[src/rtl/regfile_pkg.sv]
// Shared definitions for the 16x32 register bank: size defaults, control state
// encoding and the byte-enable width helper.
package regfile_pkg;

  localparam int NREGS_DEF = 16;
  localparam int DW_DEF    = 32;

  typedef enum logic {
    IDLE  = 1'b0,
    CLEAR = 1'b1
  } state_t;

  function automatic int be_width(input int dw);
    return dw / 8;
  endfunction

endpackage

[src/rtl/regfile_addr_decoder.sv]
// Combinational register-index to one-hot decoder with an enable; all zeros when
// en is low.
module regfile_addr_decoder
  import regfile_pkg::*;
#(
  parameter int NREGS = NREGS_DEF,
  parameter int AW    = $clog2(NREGS)
) (
  input  logic             en,
  input  logic [AW-1:0]    addr,
  output logic [NREGS-1:0] onehot
);

  genvar gi;
  generate
    for (gi = 0; gi < NREGS; gi++) begin : g_dec
      assign onehot[gi] = en && (addr == AW'(gi));
    end
  endgenerate

endmodule

[src/rtl/regfile_write_port.sv]
// Write side of the register bank: one-stage staged writes with byte enables plus a
// sequenced bulk clear. Build option REGFILE_R0_ZERO_EN hardwires register 0 to zero.
module regfile_write_port
  import regfile_pkg::*;
#(
  parameter int NREGS = NREGS_DEF,
  parameter int DW    = DW_DEF,
  parameter int AW    = $clog2(NREGS)
) (
  input  logic                    clk,
  input  logic                    rst_n,
  input  logic                    wr_valid,
  output logic                    wr_ready,
  input  logic [AW-1:0]           wr_addr,
  input  logic [DW-1:0]           wr_data,
  input  logic [be_width(DW)-1:0] wr_be,
  input  logic                    clr_req,
  output logic                    clr_busy,
  output logic [NREGS-1:0]        wr_onehot,
  output logic                    wr_done,
  output logic [NREGS*DW-1:0]     regs_flat
);

  localparam int BW = be_width(DW);

`ifdef REGFILE_R0_ZERO_EN
  localparam bit R0_ZERO = 1'b1;
`else
  localparam bit R0_ZERO = 1'b0;
`endif

  // Register 0 never reports a commit when it is hardwired.
  localparam logic [NREGS-1:0] ONEHOT_MASK = R0_ZERO ? {{(NREGS-1){1'b1}}, 1'b0} : {NREGS{1'b1}};

  state_t            state_reg, state_next;
  logic [AW-1:0]     clr_cnt_reg;
  logic              stage_valid_reg;
  logic [AW-1:0]     stage_addr_reg;
  logic [DW-1:0]     stage_data_reg;
  logic [BW-1:0]     stage_be_reg;
  logic              clearing;
  logic              accept;
  logic [NREGS-1:0]  commit_hit;
  logic [NREGS-1:0]  clr_hit;

  assign clearing = (state_reg == CLEAR);
  assign wr_ready = (state_reg == IDLE) && !clr_req;
  assign clr_busy = clearing;
  assign accept   = wr_valid && wr_ready;

  always_comb begin
    state_next = state_reg;
    case (state_reg)
      IDLE:    if (clr_req) state_next = CLEAR;
      CLEAR:   if (clr_cnt_reg == AW'(NREGS - 1)) state_next = IDLE;
      default: state_next = IDLE;
    endcase
  end

  regfile_addr_decoder #(.NREGS(NREGS), .AW(AW)) u_commit_dec (
    .en     (stage_valid_reg),
    .addr   (stage_addr_reg),
    .onehot (commit_hit)
  );

  regfile_addr_decoder #(.NREGS(NREGS), .AW(AW)) u_clr_dec (
    .en     (clearing),
    .addr   (clr_cnt_reg),
    .onehot (clr_hit)
  );

  always_ff @(posedge clk or negedge rst_n) begin
    if (!rst_n) begin
      state_reg       <= IDLE;
      clr_cnt_reg     <= '0;
      stage_valid_reg <= 1'b0;
      stage_addr_reg  <= '0;
      stage_data_reg  <= '0;
      stage_be_reg    <= '0;
      wr_done         <= 1'b0;
      wr_onehot       <= '0;
    end else begin
      state_reg <= state_next;
      if (state_reg == IDLE && clr_req)
        clr_cnt_reg <= '0;
      else if (clearing)
        clr_cnt_reg <= clr_cnt_reg + 1'b1;
      // The stage only fills in IDLE, so it is always empty while clearing.
      stage_valid_reg <= accept;
      if (accept) begin
        stage_addr_reg <= wr_addr;
        stage_data_reg <= wr_data;
        stage_be_reg   <= wr_be;
      end
      wr_done   <= stage_valid_reg;
      wr_onehot <= commit_hit & ONEHOT_MASK;
    end
  end

  genvar gi;
  generate
    for (gi = 0; gi < NREGS; gi++) begin : g_reg
      if (R0_ZERO && gi == 0) begin : g_zero
        assign regs_flat[gi*DW +: DW] = '0;
      end else begin : g_live
        logic [DW-1:0] reg_q;
        always_ff @(posedge clk or negedge rst_n) begin
          if (!rst_n) begin
            reg_q <= '0;
          end else if (clr_hit[gi]) begin
            reg_q <= '0;
          end else if (commit_hit[gi]) begin
            for (int b = 0; b < BW; b++)
              if (stage_be_reg[b]) reg_q[b*8 +: 8] <= stage_data_reg[b*8 +: 8];
          end
        end
        assign regs_flat[gi*DW +: DW] = reg_q;
      end
    end
  endgenerate

endmodule

[config.mk]
export PLATFORM = asap7
export DESIGN_NAME = regfile_write_port
export DESIGN_NICKNAME = d
export VERILOG_FILES = /design/src/rtl/regfile_pkg.sv /design/src/rtl/regfile_addr_decoder.sv /design/src/rtl/regfile_write_port.sv
export SDC_FILE = /design/constraint.sdc
export NUM_CORES = 1
export LEC_CHECK = 0
export ABC_AREA = 1
export BUFFER_PORTS_ARGS = -buffer_cell BUFx2_ASAP7_75t_R
export CORE_UTILIZATION = 45
export CORNER = TC
export DETAILED_ROUTE_END_ITERATION = 10
export PLACE_DENSITY = 0.66
export SLEW_MARGIN = 10
export SYNTH_ARGS = -nofsm -noshare
export SYNTH_HDL_FRONTEND = slang
export SYNTH_HIERARCHICAL = 1
export SYNTH_MINIMUM_KEEP_SIZE = 0
export SYNTH_SLANG_ARGS = --single-unit
[constraint.sdc]
# times in ps, capacitances in fF
create_clock -name clk -period 380 [get_ports clk]
set_input_delay 57 -clock clk [delete_from_list [all_inputs] [get_ports clk]]
set_output_delay 57 -clock clk [all_outputs]
set_load 1 [all_outputs]
[asap7_excerpts/config.mk]
# From asap7/config.mk (excerpt)
# A value set with ?= is a default, which the design's own settings replace.
export DONT_USE_CELLS          = *x1p*_ASAP7* *xp*_ASAP7*
export DONT_USE_CELLS          += SDF* ICG*
export MIN_ROUTING_LAYER       ?= M2
export MIN_CLK_ROUTING_LAYER   ?= M4
export MAX_ROUTING_LAYER       ?= M7
[asap7_excerpts/tech.lef]
# From asap7/lef/asap7_tech_1x_201209.lef (excerpt)
LAYER M1
  TYPE ROUTING ;
  DIRECTION VERTICAL ;
  PITCH 0.036 ;
  WIDTH 0.018 ;
END M1
LAYER M2
  TYPE ROUTING ;
  DIRECTION HORIZONTAL ;
  WIDTH 0.018 ;
  PITCH 0.045 0.036 ;
END M2
LAYER M3
  TYPE ROUTING ;
  DIRECTION VERTICAL ;
  PITCH 0.036 ;
  WIDTH 0.018 ;
END M3
LAYER M4
  TYPE ROUTING ;
  DIRECTION HORIZONTAL ;
  PITCH 0.048 ;
  WIDTH 0.024 ;
END M4
LAYER M5
  TYPE ROUTING ;
  DIRECTION VERTICAL ;
  PITCH 0.048 ;
  WIDTH 0.024 ;
END M5
LAYER M6
  TYPE ROUTING ;
  DIRECTION HORIZONTAL ;
  PITCH 0.064 ;
  WIDTH 0.032 ;
END M6
LAYER M7
  TYPE ROUTING ;
  DIRECTION VERTICAL ;
  PITCH 0.064 ;
  WIDTH 0.032 ;
  TYPE ROUTING ;
  DIRECTION VERTICAL ;
END M7
# From asap7/lef/asap7sc7p5t_28_R_1x_220121a.lef (excerpt)
SITE asap7sc7p5t
  CLASS CORE ;
  SIZE 0.054 BY 0.270 ;
END asap7sc7p5t
[asap7_excerpts/setRC.tcl]
# From asap7/setRC.tcl (excerpt)
# kohm/um and fF/um, for estimates until the routed wires are extracted.
set_layer_rc -layer M2 -resistance 4.62311E-02 -capacitance 1.84542E-01
set_layer_rc -layer M3 -resistance 3.63251E-02 -capacitance 1.53955E-01
set_layer_rc -layer M4 -resistance 2.03083E-02 -capacitance 1.89434E-01
set_layer_rc -layer M5 -resistance 1.93005E-02 -capacitance 1.71593E-01
set_layer_rc -layer M6 -resistance 1.18619E-02 -capacitance 1.76146E-01
set_layer_rc -layer M7 -resistance 1.25311E-02 -capacitance 1.47030E-01
set_wire_rc -signal -resistance 3.23151E-02 -capacitance 1.73323E-01
set_wire_rc -clock -resistance 5.13971E-02 -capacitance 1.44549E-01
[asap7_excerpts/cells.lib]
/* Parts of the Liberty data used for synthesis and timing (excerpt, values as in the source).
   Cells: for some kinds of gate, the type with the most instances after synthesis of run 1. Some
   cells of the worst setup path after layout of run 1 are included. Delay tables are given for some
   arcs of that path, cut to the rows and columns near its slews and loads. Of an arc's conditions,
   only those that set its delay on the path are kept. The other tables are samples, cut to their
   first index points. All files have the units and conditions of the first. Other cells, attributes
   and tables are omitted. */
/* asap7/lib/NLDM/asap7sc7p5t_AO_RVT_TT_nldm_211120.lib.gz */
library (asap7sc7p5t_AO_RVT_TT_nldm_211120) {
  delay_model : table_lookup;
  capacitive_load_unit (1,ff);
  leakage_power_unit : "1pW";
  time_unit : "1ps";
  voltage_unit : "1V";
  input_threshold_pct_fall : 50;
  input_threshold_pct_rise : 50;
  nom_temperature : 25;
  nom_voltage : 0.7;
  output_threshold_pct_fall : 50;
  output_threshold_pct_rise : 50;
  slew_lower_threshold_pct_fall : 10;
  slew_lower_threshold_pct_rise : 10;
  slew_upper_threshold_pct_fall : 90;
  slew_upper_threshold_pct_rise : 90;
  operating_conditions (PVT_0P7V_25C) {
    process : 1;
    temperature : 25;
    voltage : 0.7;
  }
  lu_table_template (delay_template_7x7_x1) {
    variable_1 : input_net_transition;
    variable_2 : total_output_net_capacitance;
  }
  cell (AO21x1_ASAP7_75t_R) {
    area : 0.08748;
    pin (Y) {
      direction : output;
      function : "(A1 * A2) + (B)";
      timing () {
        related_pin : "B";
        timing_sense : positive_unate;
        timing_type : combinational;
        when : "(!A1 * A2)";
        cell_fall (delay_template_7x7_x1) {
          index_1 ("20, 40, 80");
          index_2 ("5.76, 11.52, 23.04");
          values ( \
            "42.6057, 61.4042, 98.7667", \
            "47.1668, 65.987, 103.329", \
            "53.8348, 72.8262, 110.203" \
          );
        }
      }
    }
    pin (A1) {
      direction : input;
      capacitance : 0.556025;
    }
    pin (A2) {
      direction : input;
      capacitance : 0.57002;
    }
    pin (B) {
      direction : input;
      capacitance : 0.570737;
    }
  }
}
/* asap7/lib/NLDM/asap7sc7p5t_INVBUF_RVT_TT_nldm_220122.lib.gz */
library (asap7sc7p5t_INVBUF_RVT_TT_nldm_211120) {
  lu_table_template (delay_template_7x7_x1) {
    variable_1 : input_net_transition;
    variable_2 : total_output_net_capacitance;
  }
  cell (BUFx2_ASAP7_75t_R) {
    area : 0.0729;
    leakage_power () {
      value : 136.426;
    }
    pin (Y) {
      direction : output;
      function : "A";
    }
    pin (A) {
      direction : input;
      capacitance : 0.534279;
    }
  }
  cell (INVx1_ASAP7_75t_R) {
    area : 0.04374;
    leakage_power () {
      value : 51.1588;
    }
    pin (Y) {
      direction : output;
      function : "!A";
    }
    pin (A) {
      direction : input;
      capacitance : 0.619928;
    }
  }
  cell (INVx2_ASAP7_75t_R) {
    area : 0.05832;
    pin (Y) {
      direction : output;
      function : "!A";
      timing () {
        related_pin : "A";
        timing_sense : negative_unate;
        timing_type : combinational;
        cell_fall (delay_template_7x7_x1) {
          index_1 ("40, 80");
          index_2 ("1.44, 2.88, 5.76");
          values ( \
            "12.5998, 17.2747, 24.2315", \
            "16.4394, 22.9061, 32.6405" \
          );
        }
      }
    }
    pin (A) {
      direction : input;
      capacitance : 1.19281;
    }
  }
}
/* asap7/lib/NLDM/asap7sc7p5t_OA_RVT_TT_nldm_211120.lib.gz */
library (asap7sc7p5t_OA_RVT_TT_nldm_211120) {
  lu_table_template (delay_template_7x7_x1) {
    variable_1 : input_net_transition;
    variable_2 : total_output_net_capacitance;
  }
  power_lut_template (power_template_7x7_x1) {
    variable_1 : input_transition_time;
    variable_2 : total_output_net_capacitance;
  }
  cell (OAI22x1_ASAP7_75t_R) {
    area : 0.1458;
    leakage_power () {
      value : 175.944;
    }
    pin (Y) {
      direction : output;
      function : "(!A1 * !A2) + (!B1 * !B2)";
      timing () {
        related_pin : "B2";
        timing_sense : negative_unate;
        timing_type : combinational;
        when : "(A1 * A2 * !B1)";
        cell_rise (delay_template_7x7_x1) {
          index_1 ("40, 80, 160");
          index_2 ("0.72, 1.44");
          values ( \
            "22.0089, 25.7344", \
            "29.055, 33.9236", \
            "38.4875, 45.1957" \
          );
        }
      }
      internal_power () {
        related_pin : "B2";
        when : "(!A1 * A2 * !B1)";
        rise_power (power_template_7x7_x1) {
          index_1 ("5, 10, 20");
          index_2 ("0.72, 1.44, 2.88");
          values ( \
            "0.38288, 0.383716, 0.385269", \
            "0.376819, 0.376965, 0.381142", \
            "0.371713, 0.373731, 0.37633" \
          );
        }
      }
    }
    pin (A1) {
      direction : input;
      capacitance : 1.07027;
    }
    pin (A2) {
      direction : input;
      capacitance : 1.2082;
    }
    pin (B1) {
      direction : input;
      capacitance : 0.978748;
    }
    pin (B2) {
      direction : input;
      capacitance : 1.12179;
    }
  }
}
/* asap7/lib/NLDM/asap7sc7p5t_SEQ_RVT_TT_nldm_220123.lib */
library (asap7sc7p5t_SEQ_RVT_TT_nldm_220123) {
  lu_table_template (delay_template_7x7) {
    variable_1 : input_net_transition;
    variable_2 : total_output_net_capacitance;
  }
  power_lut_template (passive_power_template_7x1) {
    variable_1 : input_transition_time;
  }
  cell (DFFASRHQNx1_ASAP7_75t_R) {
    area : 0.37908;
    leakage_power () {
      value : 288.555;
    }
    pin (QN) {
      direction : output;
      function : "IQN";
      timing () {
        related_pin : "CLK";
        timing_sense : non_unate;
        timing_type : rising_edge;
        cell_fall (delay_template_7x7) {
          index_1 ("10, 20");
          index_2 ("1.44, 2.88, 5.76");
          values ( \
            "59.8579, 68.9454, 82.3745", \
            "63.2169, 72.3062, 85.7377" \
          );
        }
      }
    }
    pin (CLK) {
      direction : input;
      capacitance : 0.462899;
      internal_power () {
        when : "(!D * !RESETN * !SETN * !QN)";
        rise_power (passive_power_template_7x1) {
          index_1 ("5, 10");
          values ( \
            "0.267014, 0.264108" \
          );
        }
      }
    }
    pin (D) {
      direction : input;
      capacitance : 0.561679;
    }
    pin (RESETN) {
      direction : input;
      capacitance : 0.73979;
    }
    pin (SETN) {
      direction : input;
      capacitance : 1.07945;
    }
    ff (IQN,IQNN) {
      clear : "!SETN";
      clocked_on : "CLK";
      next_state : "!D";
      preset : "!RESETN";
    }
  }
}
/* asap7/lib/NLDM/asap7sc7p5t_SIMPLE_RVT_TT_nldm_211120.lib.gz */
library (asap7sc7p5t_SIMPLE_RVT_TT_nldm_211120) {
  lu_table_template (delay_template_7x7_x1) {
    variable_1 : input_net_transition;
    variable_2 : total_output_net_capacitance;
  }
  cell (NAND3x1_ASAP7_75t_R) {
    area : 0.16038;
    pin (Y) {
      direction : output;
      function : "(!A) + (!B) + (!C)";
      timing () {
        related_pin : "A";
        timing_sense : negative_unate;
        timing_type : combinational;
        cell_rise (delay_template_7x7_x1) {
          index_1 ("10, 20, 40");
          index_2 ("2.88, 5.76");
          values ( \
            "20.5383, 32.164", \
            "23.9237, 35.6687", \
            "31.2752, 42.906" \
          );
        }
      }
    }
    pin (A) {
      direction : input;
      capacitance : 1.29358;
    }
    pin (B) {
      direction : input;
      capacitance : 1.26033;
    }
    pin (C) {
      direction : input;
      capacitance : 1.208;
    }
  }
  cell (NOR2x1_ASAP7_75t_R) {
    area : 0.08748;
    pin (Y) {
      direction : output;
      function : "(!A * !B)";
      timing () {
        related_pin : "B";
        timing_sense : negative_unate;
        timing_type : combinational;
        cell_fall (delay_template_7x7_x1) {
          index_1 ("20, 40, 80");
          index_2 ("2.88, 5.76, 11.52, 23.04");
          values ( \
            "19.867, 29.299, 48.0189, 85.2409", \
            "26.2043, 36.3938, 55.0684, 92.5107", \
            "35.1044, 48.7026, 69.7167, 107.044" \
          );
        }
      }
    }
    pin (A) {
      direction : input;
      capacitance : 1.00136;
    }
    pin (B) {
      direction : input;
      capacitance : 1.01718;
    }
  }
}
# Yosys cells after proc, flatten, opt, wreduce, memory -nomap -nowiden
# Index checks and enable logic that the tools add are counted.
dict set report word_totals {
  regBits 575
  elab_cells 328
}
dict set report classes {
  add_sub_neg 1
  eq_ne 30
  muxes 41
  bitwise_logic 1
  n_reduce_logical 183
}
# operator count
set ops {}
lappend ops {{32-bit 2-to-1 mux} 32}
lappend ops {{2-bit nonzero test} 81}
lappend ops {{2-bit AND reduction} 64}
lappend ops {{4-bit equality test (second input constant)} 16}
lappend ops {{1-bit logical AND} 35}
lappend ops {{4-bit by 3-bit equality test with 1-bit output (second input constant)} 8}
lappend ops {{8-bit 2-to-1 mux} 4}
lappend ops {{4-bit by 2-bit equality test with 1-bit output (second input constant)} 4}
lappend ops {{4-bit by 1-bit equality test with 1-bit output (second input constant)} 2}
lappend ops {{4-bit logical NOT} 2}
lappend ops {{4-bit 2-to-1 mux} 2}
lappend ops {{4-bit by 1-bit adder with 4-bit output (second input constant)} 1}
lappend ops {{1-bit 2-to-1 mux} 2}
lappend ops {{1-bit one-hot mux with 2 select lines} 1}
lappend ops {{1-bit logical NOT} 1}
lappend ops {{1-bit inverter} 1}

# Longest topological paths before layout
# Gate-level depths: netlist of run 1.
dict set report depth {
  ltp_word 4
  depth_mapped 8
  ltp_nobuf 7
}

# Hierarchy
# Netlist of run 1, hierarchy kept.
# module instances cells_per_inst area_per_inst_um2 seq_area_each_um2
set modules_own_cells {}
lappend modules_own_cells {regfile_write_port 1 2087 365.900 217.971}
lappend modules_own_cells {regfile_addr_decoder 2 29 2.712 0.000}

# Least setup slack after synthesis of run 1
# OpenSTA, ideal clock, no wires.
dict set report synth_timing {
  path_type {register to register}
  startpoint {reg state_reg (netlist: clr_busy)}
  endpoint {reg g_reg[13].g_live.reg_q[15]}
  t_arrival_ps 271.9
  t_required_ps 351.6
  path_slack_ps 79.6
  path_stages_with_launch 7
  path_buffers 1
  synth_period_minus_slack_ps 300.4
  cell_sequence {DFFASRHQNx1 INVx2 NAND3x1 NOR2x1 OR3x1 BUFx2 OAI22x1}
}
dict set report synth_between {
  elab_chain_len 3
}
# item line
set synth_lines {}
lappend synth_lines {{from (decl)} regfile_write_port.sv:35} ;# state_t state_reg, state_next;
lappend synth_lines {{from (signal assigned)} regfile_write_port.sv:83} ;# state_reg <= state_next;
lappend synth_lines {{1-bit logical AND (*)} regfile_addr_decoder.sv:17} ;# assign onehot[gi] = en && (addr == AW'(gi));
lappend synth_lines {{net clr_hit[13]} regfile_write_port.sv:44} ;# logic [NREGS-1:0] clr_hit;
lappend synth_lines {{2-bit nonzero test (no line)} -}
lappend synth_lines {{2-bit AND reduction (no line)} -}
lappend synth_lines {{to (signal, indexed assignment)} regfile_write_port.sv:114} ;# if (stage_be_reg[b]) reg_q[b*8 +: 8] <= stage_data_reg[b*8 +: 8];
lappend synth_lines {{to (decl)} regfile_write_port.sv:106} ;# logic [DW-1:0] reg_q;
# Mark *: on every way through the listed nets, which the timed path passes. The rest lies on a longest branch.
# A chain may end at the register's enable or synchronous reset.

# Worst setup path after layout of run 1
dict set report layout_timing {
  startpoint {reg clr_cnt_reg[0]}
  endpoint {reg g_reg[2].g_live.reg_q[16]}
}
dict set report layout_between {
  elab_chain_len 4
}
# item line
set layout_lines {}
lappend layout_lines {{from (decl)} regfile_write_port.sv:36} ;# logic [AW-1:0] clr_cnt_reg;
lappend layout_lines {{from (signal assigned)} regfile_write_port.sv:87} ;# clr_cnt_reg <= clr_cnt_reg + 1'b1;
lappend layout_lines {{4-bit by 2-bit equality test with 1-bit output (*)} regfile_addr_decoder.sv:17}
lappend layout_lines {{1-bit logical AND (*)} regfile_addr_decoder.sv:17}
lappend layout_lines {{net clr_hit[2]} regfile_write_port.sv:44}
lappend layout_lines {{2-bit nonzero test (no line)} -}
lappend layout_lines {{2-bit AND reduction (no line)} -}
lappend layout_lines {{to (signal, indexed assignment)} regfile_write_port.sv:114}
lappend layout_lines {{to (decl)} regfile_write_port.sv:106}
# Marks and branches as above.

# Cells and area after synthesis of run 1, for the excerpt's cell types
# cell count total_area_um2
set synth_cell_usage {}
lappend synth_cell_usage {DFFASRHQNx1 575 217.971}
lappend synth_cell_usage {INVx1 555 24.276}
lappend synth_cell_usage {OAI22x1 512 74.650}
lappend synth_cell_usage {BUFx2 88 6.415}
lappend synth_cell_usage {AO21x1 65 5.686}
lappend synth_cell_usage {NOR2x1 38 3.324}
lappend synth_cell_usage {INVx2 7 0.408}
lappend synth_cell_usage {NAND3x1 6 0.962}
lappend synth_cell_usage {{types not in the excerpt (17)} 299 37.631}
lappend synth_cell_usage {total 2145 371.323}

# Worst setup path after layout of run 1, arc by arc
# With extracted wires. A load is pins plus wire; the timer also models wire resistance, so a delay can differ from the table's value at that load.
dict set report layout_launch {
  path_type {register to register}
  launch_clk_at_ps 104.5
}
# cell pins edges wire_delay_in_ps in_slew_ps fanout load_cap_fF arc_delay_ps out_arrival_ps
set layout_path_arcs {}
lappend layout_path_arcs {DFFASRHQNx1 {CLK to QN} {rise to fall} 0.0 17.2 3 2.74 70.4 174.9}
lappend layout_path_arcs {INVx1 {A to Y} {fall to rise} 0.1 37.5 6 6.70 42.4 217.4}
lappend layout_path_arcs {INVx2 {A to Y} {rise to fall} 0.8 66.1 1 1.34 14.7 232.8}
lappend layout_path_arcs {NAND3x1 {A to Y} {fall to rise} 0.1 17.0 4 4.62 29.7 262.7}
lappend layout_path_arcs {NOR2x1 {B to Y} {rise to fall} 0.3 58.3 8 9.34 53.0 316.0}
lappend layout_path_arcs {AO21x1 {B to Y} {fall to fall} 2.7 77.8 8 11.86 69.3 388.0}
lappend layout_path_arcs {OAI22x1 {B2 to Y} {fall to rise} 7.2 95.2 1 0.84 31.7 426.9}
dict set report layout_capture {
  t_arrival_ps 427.0
  t_required_ps 454.0
  path_slack_ps 27.0
}

==> results of run 1 <==
report_power, final:
part           leakage (nW)  internal [mW]  switching, mW  total [mW]
logic                   220          0.467           1.14        1.61
clock network          19.0          0.656          0.629        1.28
registers              82.6           1.47          0.350        1.82
layer usage:
| metal | vias to the layer above | global-route usage [%] | part of all wire, % |
|---|---|---|---|
| M6 | 0 | 0 | 0 |
| M2 | 15700 | 31.5 | 33 |
| M5 | 2 | 2.91 | 3.9 |
| M3 | 2574 | 27.9 | 49 |
| M1 | 8540 | - | - |
| M7 | - | 0 | 0 |
| M4 | 412 | 4.12 | 14 |
final cells by class:
type	count	area, µm²	area share [%]
inverter	568	25.4	5.69
timing repair buffer	722	54.2	12.1
tie	575	25.2	5.63
clock inverter	9	1.04	0.232
tap	266	7.76	1.74
clock buffer	48	11.8	2.65
multi-input combinational	788	103	23.1
sequential	575	218	48.8
kinds of logic after synthesis:
kind of cell / share of synthesized area [%]
buf+inv: 13.5
compound gates: 23.1
flops: 58.7
simple gates: 4.66
xor+xnor: 0.0432
other cells: 0.0118
how the worst max path moves through the flow:
stage / from / to / slack (ps) / cells past startpoint
after global placement: clr_cnt_reg[0] / g_reg[0].g_live.reg_q[19] / 44 / 6
after CTS: clr_cnt_reg[0] / g_reg[0].g_live.reg_q[21] / 31 / 6
after detailed placement: clr_cnt_reg[0] / g_reg[0].g_live.reg_q[21] / 44 / 6
final: clr_cnt_reg[0] / g_reg[2].g_live.reg_q[16] / 27 / 6
after global routing: clr_cnt_reg[0] / g_reg[0].g_live.reg_q[21] / 19 / 6
after floorplan: clr_busy / g_reg[13].g_live.reg_q[15] / 80 / 6
worst max-delay path: stages (launching register included):
cell	delay [ps]
DFFASRHQNx1	70
INVx1	42
INVx2	15
NAND3x1	30
NOR2x1	53
AO21x1	69
OAI22x1	32
synth_stat cells (2+ instances only):
| cell type | instances | area [µm²] |
|---|---|---|
| INVx3 | 2 | 0.146 |
| BUFx3 | 28 | 2.45 |
| AO21x1 | 65 | 5.69 |
| NOR2x1 | 38 | 3.32 |
| BUFx12f | 16 | 4.20 |
| INVx8 | 4 | 0.583 |
| OAI22x1 | 512 | 74.6 |
| OR3x1 | 64 | 5.60 |
| AND3x1 | 2 | 0.175 |
| DFFASRHQNx1 | 575 | 218 |
| NAND3x1 | 6 | 0.962 |
| BUFx6f | 78 | 11.4 |
| NAND2x2 | 41 | 5.98 |
| BUFx2 | 88 | 6.42 |
| AOI21x1 | 2 | 0.233 |
| INVx2 | 7 | 0.408 |
| INVx1 | 555 | 24.3 |
| NAND2x1 | 13 | 1.14 |
| BUFx4f | 3 | 0.350 |
| OAI21x1 | 41 | 4.78 |
what timing repair did:
action,CTS,global route
hold endpoints to repair,86,2
resized for setup,0,0
hold buffers,91,2
==> flow_metrics.tcl, run 1 <==
set metrics [dict create \
    drtIter0Drc 732 \
    place_ws_ps 44.0 \
    hold_end "stage_data_reg[17]" \
    m2Wirelength_um 3610 \
    outcome "complete, no violations" \
    crit_path_end_kind "flop" \
    ys.warnings.count 34 \
    max_freq_mhz 2830 \
    place_area_um2 427 \
    drc_errors 0 \
    grt_pass1_wl_um 15500 \
    cts_max_path_buffers 3 \
    cts.htree.levels 1 \
    netlist_area_um2 371 \
    nets 3305 \
    ant_nets 0 \
    routed-wl-m3_um 5430 \
    synth-seq-cells 575 \
    gp_congestion 0.606 \
    io_pins 575 \
    num-fill-cells 4139 \
    hpwlAfterDp_um 8210 \
    hold_start "wr_data[17]" \
    p_per_area_nw_per_um2 10600 \
    drt_pass1_iterations 4 \
    clk_latency_ps 108 \
    crit_fanout 8 \
    worstMarginPinSlew_ps 257 \
    cp-start-kind "flop" \
    rsz0062_at_grt "false" \
    cts_tree "done" \
    finalPower_mw 4.71 \
    chipWidth_um 30.7 \
    final_cells 3551 \
    grt-ovfl-total 0 \
    die_h_um 30.7 \
    syn2layout_area_growth_pct 20.2 \
    wl_m4_um 1520 \
    placed_cells 3401 \
    final_core_util_pct 54.4 \
    track_usage_pct 13.5 \
    yosysSeqAreaShare_pct 58.7 \
    drive_gt1_share_pct 25.4 \
    hp-class "in2reg" \
    core-area_um2 821 \
    viasPerCell 7.66 \
    fin_ws_ps 27.0 \
    drv_cap 0 \
    fin_crit_sh_pct 92.9 \
    timing.hold.ws_ps 2.76 \
    min_path_cells 5 \
    start_util_pct 45.2 \
    clock_sinks 575 \
    synthArstFlopShare_pct 100 \
    path_clk_slew_ps 18 \
    layout_commonest_cell "BUFx2" \
    synth_cell_types 25 \
    cts-buffers-inserted 31 \
    finalHoldViolations 0 \
    p_leak_nw 321 \
    largest_reg_flops 512 \
    criticalPathCategory "reg2reg" \
    synth-main-ff-cell "DFFASRHQNx1" \
    slew_violations 0 \
    routed_wl_um 11000 \
    rr_startpoint "clr_cnt_reg[0]" \
    finalCriticalPeriod_ps 353 \
    syn_area_per_cell_um2 0.173 \
    r2r-end "g_reg[2].g_live.reg_q[16]" \
    grt_pass1_vias 23700 \
    synthCells 2145 \
    worstPathRequired_ps 454 \
    arrival_ps 427 \
    wl_per_cell_um 3.09 \
    ir_drop_uv 5960 \
    n_antenna_cell 0 \
    final_cell_mix "BUFx2, DFFASRHQNx1, TIEHIx1" \
    die_area_um2 944 \
    setup_violations 0 \
    fin_skew_ps 12.5 \
    r2r_slack_ps 27 \
    rr_worst_depth 6 \
    port_buffers 574 \
    clockRootBuffer "BUFx8" \
    row_count 106 \
    cts_setup_buffers 0 \
    vias 27200 \
    tns_ps 0 \
    grt_max_degree 77 \
    maxSlewHeadroom_pct 19.8 \
    design_area_um2 446 \
]
(Power assumes the default switching activity.)
==> inputs of run 2 (changes only) <==
--- a/config.mk
+++ b/config.mk
@@ -10,10 +10,9 @@
 export CORE_UTILIZATION = 45
 export CORNER = TC
 export DETAILED_ROUTE_END_ITERATION = 10
-export PLACE_DENSITY = 0.66
+export HOLD_SLACK_MARGIN = 12.0
+export PLACE_DENSITY = 0.65
 export SLEW_MARGIN = 10
 export SYNTH_ARGS = -nofsm -noshare
 export SYNTH_HDL_FRONTEND = slang
-export SYNTH_HIERARCHICAL = 1
-export SYNTH_MINIMUM_KEEP_SIZE = 0
 export SYNTH_SLANG_ARGS = --single-unit
==> run 2 against run 1 <==
Critical path type unchanged. Non-clock buffer count is 135 higher. Largest power group is now combinational logic. First-iteration DRC count increased by 19%. Via count is 39% higher. Die area up 39%.
==> flow_metrics.tcl, run 2 <==
set metrics [dict create \
    layout_commonest_cell "BUFx2" \
    ir_drop_uv 5640 \
    rsz0062_at_grt "false" \
    p_leak_nw 420 \
    clock_power_share_pct 14.2 \
    rr_startpoint "stage_addr_reg[2]" \
    cp_slowest_stage_delay_ps 95 \
    drt_pass1_iterations 7 \
    cts-resized-gates 0 \
    path_clk_slew_ps 16 \
    max_freq_mhz 2700 \
    crit_path_end_kind "flop" \
    hold_start "wr_addr[3]" \
    drive_gt1_share_pct 21.6 \
    drc_errors 0 \
    yosysTopAreaCell "DFFASRHQNx1" \
    setup_violations 0 \
    syn_area_per_cell_um2 0.144 \
    drv_cap 0 \
    r2r-end "g_reg[4].g_live.reg_q[31]" \
    clock_sinks 575 \
    hp-class "in2reg" \
    critical_path.slowest_cell "DFFASRHQNx1" \
    worstMarginPinSlew_ps 233 \
    sw_frac_of_total_pct 47.8 \
    crit_fanout 15 \
    final_core_util_pct 53.6 \
    ant_nets 0 \
    cts_max_path_buffers 3 \
    outcome "complete, no violations" \
    hpwlAfterDp_um 11300 \
    yosysSeqAreaShare_pct 41.4 \
    netlist_top_cells_area "DFFASRHQNx1, NAND3x1, NAND2x1, OAI21x1, NOR2x1" \
    p_sw_mw 4.93 \
    criticalPathCategory "reg2reg" \
    ys.warnings.count 1 \
    synth-main-ff-cell "DFFASRHQNx1" \
    cts_setup_buffers 0 \
    final_cell_mix "BUFx2, NAND2x1, DFFASRHQNx1, TIEHIx1, INVx1" \
    track_usage_pct 13.7 \
    wl_per_cell_um 2.93 \
    row_count 126 \
    yosysTopAreaCellShare_pct 41.4 \
    viasPerCell 7.29 \
    synth-seq-cells 575 \
    slew_violations 0 \
    timing.hold.ws_ps 21.0 \
    intPower_mw 5.38 \
    yosysMostFrequentCell "NAND2x1" \
    grt_pass1_wl_um 21500 \
    synthCells 3651 \
    core-area_um2 1160 \
    die_area_um2 1310 \
    finalHoldViolations 0 \
    maxSlewHeadroom_pct 27.0 \
    synth_common_cells "NAND2x1, DFFASRHQNx1, INVx1" \
    io_pins 575 \
    cp-start-kind "flop" \
    die_h_um 36.2 \
    fin_skew_ps 9.50 \
    p_per_area_nw_per_um2 16600 \
    cts-buffers-inserted 36 \
    cts_tree "done" \
    n_antenna_cell 0 \
    largest_reg_flops 512 \
    tns_ps 0 \
    clk_latency_ps 99 \
    r2r_slack_ps 10 \
    gp_congestion 0.581 \
    port_buffers 574 \
    vias 37900 \
    start_util_pct 45.3 \
    grt_pass1_vias 32100 \
    min_path_cells 4 \
    share_seq_of_total_power_pct 27.8 \
    grt_max_degree 86 \
    finalCriticalPeriod_ps 370 \
    clockRootBuffer "BUFx8" \
    nets 4905 \
    netlist_area_um2 526 \
    hold_end "stage_addr_reg[3]" \
    num-fill-cells 6219 \
    timing.critical_path.cells "NOR2x2, INVx4, NOR2x2, AOI21x1, NAND2x1, NAND2x1" \
    grt-ovfl-total 0 \
    arrival_ps 444 \
    synthArstFlopShare_pct 100 \
    p_comb_share_pct 58.1 \
    synth_cell_types 30 \
    syn2layout_area_growth_pct 18.3 \
    fin_crit_sh_pct 97.4 \
    routed_wl_um 15200 \
    chipWidth_um 36.2 \
    cts.htree.levels 2 \
    worstPathRequired_ps 454 \
    rr_worst_depth 6 \
    drtIter0Drc 873 \
]
[run 2: final cells by class]
type	instances	area (µm²)	share of cell area, %
flip-flops and latches	575	218	35.0
inverters	608	27.6	4.43
multi-input cells	2208	259	41.6
clock buffers	54	14.0	2.25
clock inverters	8	1.17	0.188
tie cells	575	25.2	4.04
well taps	316	9.21	1.48
repair buffers	857	68.3	11.0
[run 2: kinds of logic after synthesis]
family	synth area share [%]
compound gates	13.3
flops	41.4
simple gates	35.9
buf+inv	9.37
other cells	0.00832
[run 2: worst max path at each step]
stage | start | endpoint | slack, ps | cells past startpoint
2_1_floorplan | clr_cnt_reg[0] | g_reg[7].g_live.reg_q[10] | 83 | 8
3_3_place_gp | stage_addr_reg[3] | g_reg[4].g_live.reg_q[2] | 21 | 7
3_5_place_dp | stage_addr_reg[3] | g_reg[4].g_live.reg_q[3] | 16 | 7
4_1_cts | stage_addr_reg[2] | g_reg[4].g_live.reg_q[31] | 12 | 6
5_1_grt | stage_addr_reg[3] | g_reg[4].g_live.reg_q[31] | 1 | 7
6_report | stage_addr_reg[2] | g_reg[4].g_live.reg_q[31] | 10 | 6
[run 2: per-layer routing]
metal	wire length [µm]	track usage (%)	vias up	part of all wire, %
M7	0	0	-	0
M6	0	0	0	0
M5	399	2.25	0	2.6
M4	1900	3.65	373	13
M3	7330	27.3	2696	48
M2	5590	34.0	21800	37
M1	-	-	13100	-
[run 2: worst max-delay path: cells and delay by family (launching register included)]
kind,cells,cell delay (ps)
AND/OR/NAND/NOR,4,132
flip-flops,1,95
AO/OA/AOI/OAI,1,54
buffers and inverters,1,54
[run 2: timing repair]
action / CTS / global route
hold buffers: 121 / 1
setup endpoints to repair: 0 / 2
endpoints found under the hold margin: 95 / 1
[run 2: through the flow]
step	std cells	setup WS, ps	instance area, µm²	total power [mW]
2_1_floorplan	4225	83.0	551	7.27
3_3_place_gp	5017	21.1	598	8.76
3_5_place_dp	5017	16.3	598	8.80
4_1_cts	5200	11.8	622	10.3
5_1_grt	5201	1.38	622	10.7
6_report	5201	9.77	622	10.3
[run 2: power by group through the flow]
stage / combinational [mW] / sequential, mW / clock (mW)
finish: 5.99 / 2.86 / 1.46
global route: 6.27 / 2.89 / 1.52
CTS: 6.00 / 2.87 / 1.46
detailed placement: 5.90 / 2.90 / 0
global placement: 5.87 / 2.89 / 0
floorplan: 4.51 / 2.76 / 0
==> inputs of run 3 (changes only) <==
--- a/config.mk
+++ b/config.mk
@@ -7,11 +7,13 @@
 export LEC_CHECK = 0
 export ABC_AREA = 1
 export BUFFER_PORTS_ARGS = -buffer_cell BUFx2_ASAP7_75t_R
+export CORE_MARGIN = 1.2
 export CORE_UTILIZATION = 45
 export CORNER = TC
 export DETAILED_ROUTE_END_ITERATION = 10
 export HOLD_SLACK_MARGIN = 12.0
 export PLACE_DENSITY = 0.65
+export SETUP_SLACK_MARGIN = 20.0
 export SLEW_MARGIN = 10
 export SYNTH_ARGS = -nofsm -noshare
 export SYNTH_HDL_FRONTEND = slang
==> run 3 against run 2 <==
Clock power shrank 3%. Wire length grew 0.45%. Largest power group unchanged. Via count shrank 0.62%.
==> flow_metrics.tcl, run 3 (synthesized netlist as in run 2, its figures left out) <==
set metrics [dict create \
    sw_frac_of_total_pct 48.0 \
    drive_gt1_share_pct 21.4 \
    share_seq_of_total_power_pct 28.2 \
    port_buffers 574 \
    row_count 126 \
    routed_wl_um 15300 \
    finalHoldViolations 0 \
    critical_path.top_delay_family "simple AND/OR/NAND/NOR gates" \
    drt_pass1_iterations 6 \
    cts-buffers-inserted 36 \
    cts_tree "done" \
    maxSlewHeadroom_pct 7.07 \
    grt_pass1_wl_um 21600 \
    nets 4899 \
    cts.htree.levels 2 \
    outcome "complete, no violations" \
    worstPathRequired_ps 454 \
    cts_max_path_buffers 3 \
    crit_fanout 41 \
    clock_sinks 575 \
    clock_power_share_pct 13.8 \
    critPathBufInv 1 \
    final_cell_mix "BUFx2, NAND2x1, DFFASRHQNx1, TIEHIx1, INVx1" \
    tns_ps 0 \
    die_area_um2 1340 \
    fin_crit_sh_pct 92.8 \
    n_antenna_cell 0 \
    wl_per_cell_um 2.94 \
    finalPower_mw 10.3 \
    timing.hold.ws_ps 20.5 \
    p_sw_mw 4.94 \
    criticalPathCategory "reg2reg" \
    arrival_ps 426 \
    vias 37700 \
    m2Wirelength_um 5660 \
    chipWidth_um 36.6 \
    clk_latency_ps 100 \
    clockRootBuffer "BUFx8" \
    cp-start-kind "flop" \
    slew_violations 0 \
    rsz0062_at_grt "false" \
    finalCriticalPeriod_ps 353 \
    cp_slowest_stage_delay_ps 85 \
    min_path_cells 4 \
    grt-ovfl-total 0 \
    intPower_mw 5.36 \
    grt_max_degree 99 \
    core-area_um2 1160 \
    largest_reg_flops 512 \
    worstMarginPinSlew_ps 297 \
    setup_violations 0 \
    syn2layout_area_growth_pct 18.3 \
    max_freq_mhz 2840 \
    timing.critical_path.cells "NOR2x2, AND2x2, BUFx3, AOI21x1, OAI21x1, NAND2x1" \
    die_h_um 36.6 \
    io_pins 575 \
    rr_worst_depth 6 \
    final_core_util_pct 53.6 \
    grt_pass1_vias 31500 \
    p_per_area_nw_per_um2 16600 \
    layout_commonest_cell "BUFx2" \
    p_comb_share_pct 58.0 \
    critical_path.slowest_cell "DFFASRHQNx1" \
    start_util_pct 45.3 \
    track_usage_pct 13.4 \
    r2r_slack_ps 27 \
    ir_drop_uv 5770 \
    hpwlAfterDp_um 11300 \
    path_clk_slew_ps 17 \
    r2r-end "g_reg[3].g_live.reg_q[24]" \
    routed-wl-m3_um 7350 \
    fin_skew_ps 12.6 \
    hold_start "wr_be[1]" \
    crit_path_end_kind "flop" \
    hold_end "stage_be_reg[1]" \
    p_leak_nw 422 \
    drc_errors 0 \
    drtIter0Drc 897 \
    drv_cap 0 \
    wl_m4_um 1870 \
    gp_congestion 0.584 \
    viasPerCell 7.25 \
    ant_nets 0 \
    rr_startpoint "clr_cnt_reg[0]" \
    hp-class "in2reg" \
]
==> run 3: cell types whose count changed in the layout (fill, tap and decap cells not counted), sizes merged <==
cell,delta
INV,+1
CKINVDC,-1
BUF,-7
==> run 3: worst min-delay path: stages <==
cell    delay [ps]
BUFx2           17
BUFx2           18
BUFx2           17
AO21x1          20
==> run 3: how the worst max path moves through the flow <==
| stage | startpoint | end | slack (ps) | cells after the start |
|---|---|---|---|---|
| after CTS | stage_addr_reg[3] | g_reg[4].g_live.reg_q[0] | 22 | 7 |
| final | clr_cnt_reg[0] | g_reg[3].g_live.reg_q[24] | 27 | 6 |
| after global placement | stage_addr_reg[3] | g_reg[4].g_live.reg_q[4] | 22 | 7 |
| after floorplan | clr_cnt_reg[0] | g_reg[7].g_live.reg_q[10] | 83 | 8 |
| after detailed placement | stage_addr_reg[3] | g_reg[4].g_live.reg_q[2] | 17 | 7 |
| after global routing | clr_cnt_reg[2] | g_reg[0].g_live.reg_q[17] | 21 | 7 |
==> run 3: area by class of cell <==
cell class                      count  area (µm²)
Inverter                          608        27.6
Multi-Input combinational cell   2208         259
Tie cell                          575        25.2
Fill cell                        6170         539
Clock buffer                       53        13.6
Tap cell                          316        9.21
Sequential cell                   575         218
Timing Repair Buffer              851        68.9
Clock inverter                      8       0.831
==> run 3: power groups by stage <==
stage | sequential, mW | combinational, mW | clock (mW)
after global placement | 2.94 | 5.84 | 0
after CTS | 2.91 | 5.96 | 1.43
final | 2.90 | 5.97 | 1.42
after global routing | 2.93 | 6.26 | 1.48
after detailed placement | 2.94 | 5.87 | 0
after floorplan | 2.76 | 4.51 | 0
==> run 3: what timing repair did <==
| action | CTS | global route |
|---|---|---|
| pin swaps | 0 | 3 |
| setup buffers | 0 | 10 |
| hold buffers | 111 | 3 |
| resized for setup | 1 | 0 |
| setup endpoints to repair | 32 | 174 |
| endpoints found under the hold margin | 108 | 3 |
==> run 3: through the flow <==
step,cells,worst slack [ps],area [µm²]
2_1_floorplan,4225,83.0,551
3_5_place_dp,5009,16.9,598
5_1_grt,5194,21.0,622
3_3_place_gp,5009,22.3,598
4_1_cts,5181,22.0,621
6_report,5194,27.3,622
==> run 3: layer usage <==
metal  vias up  part of all wire, %  global-route usage, %
M7           -                    0                      0
M6           0                    0                      0
M5           2                  2.7                   2.39
M4         394                   12                   3.68
M3        2690                   48                   26.5
M2       21500                   37                   33.4
M1       13100                    -                      -
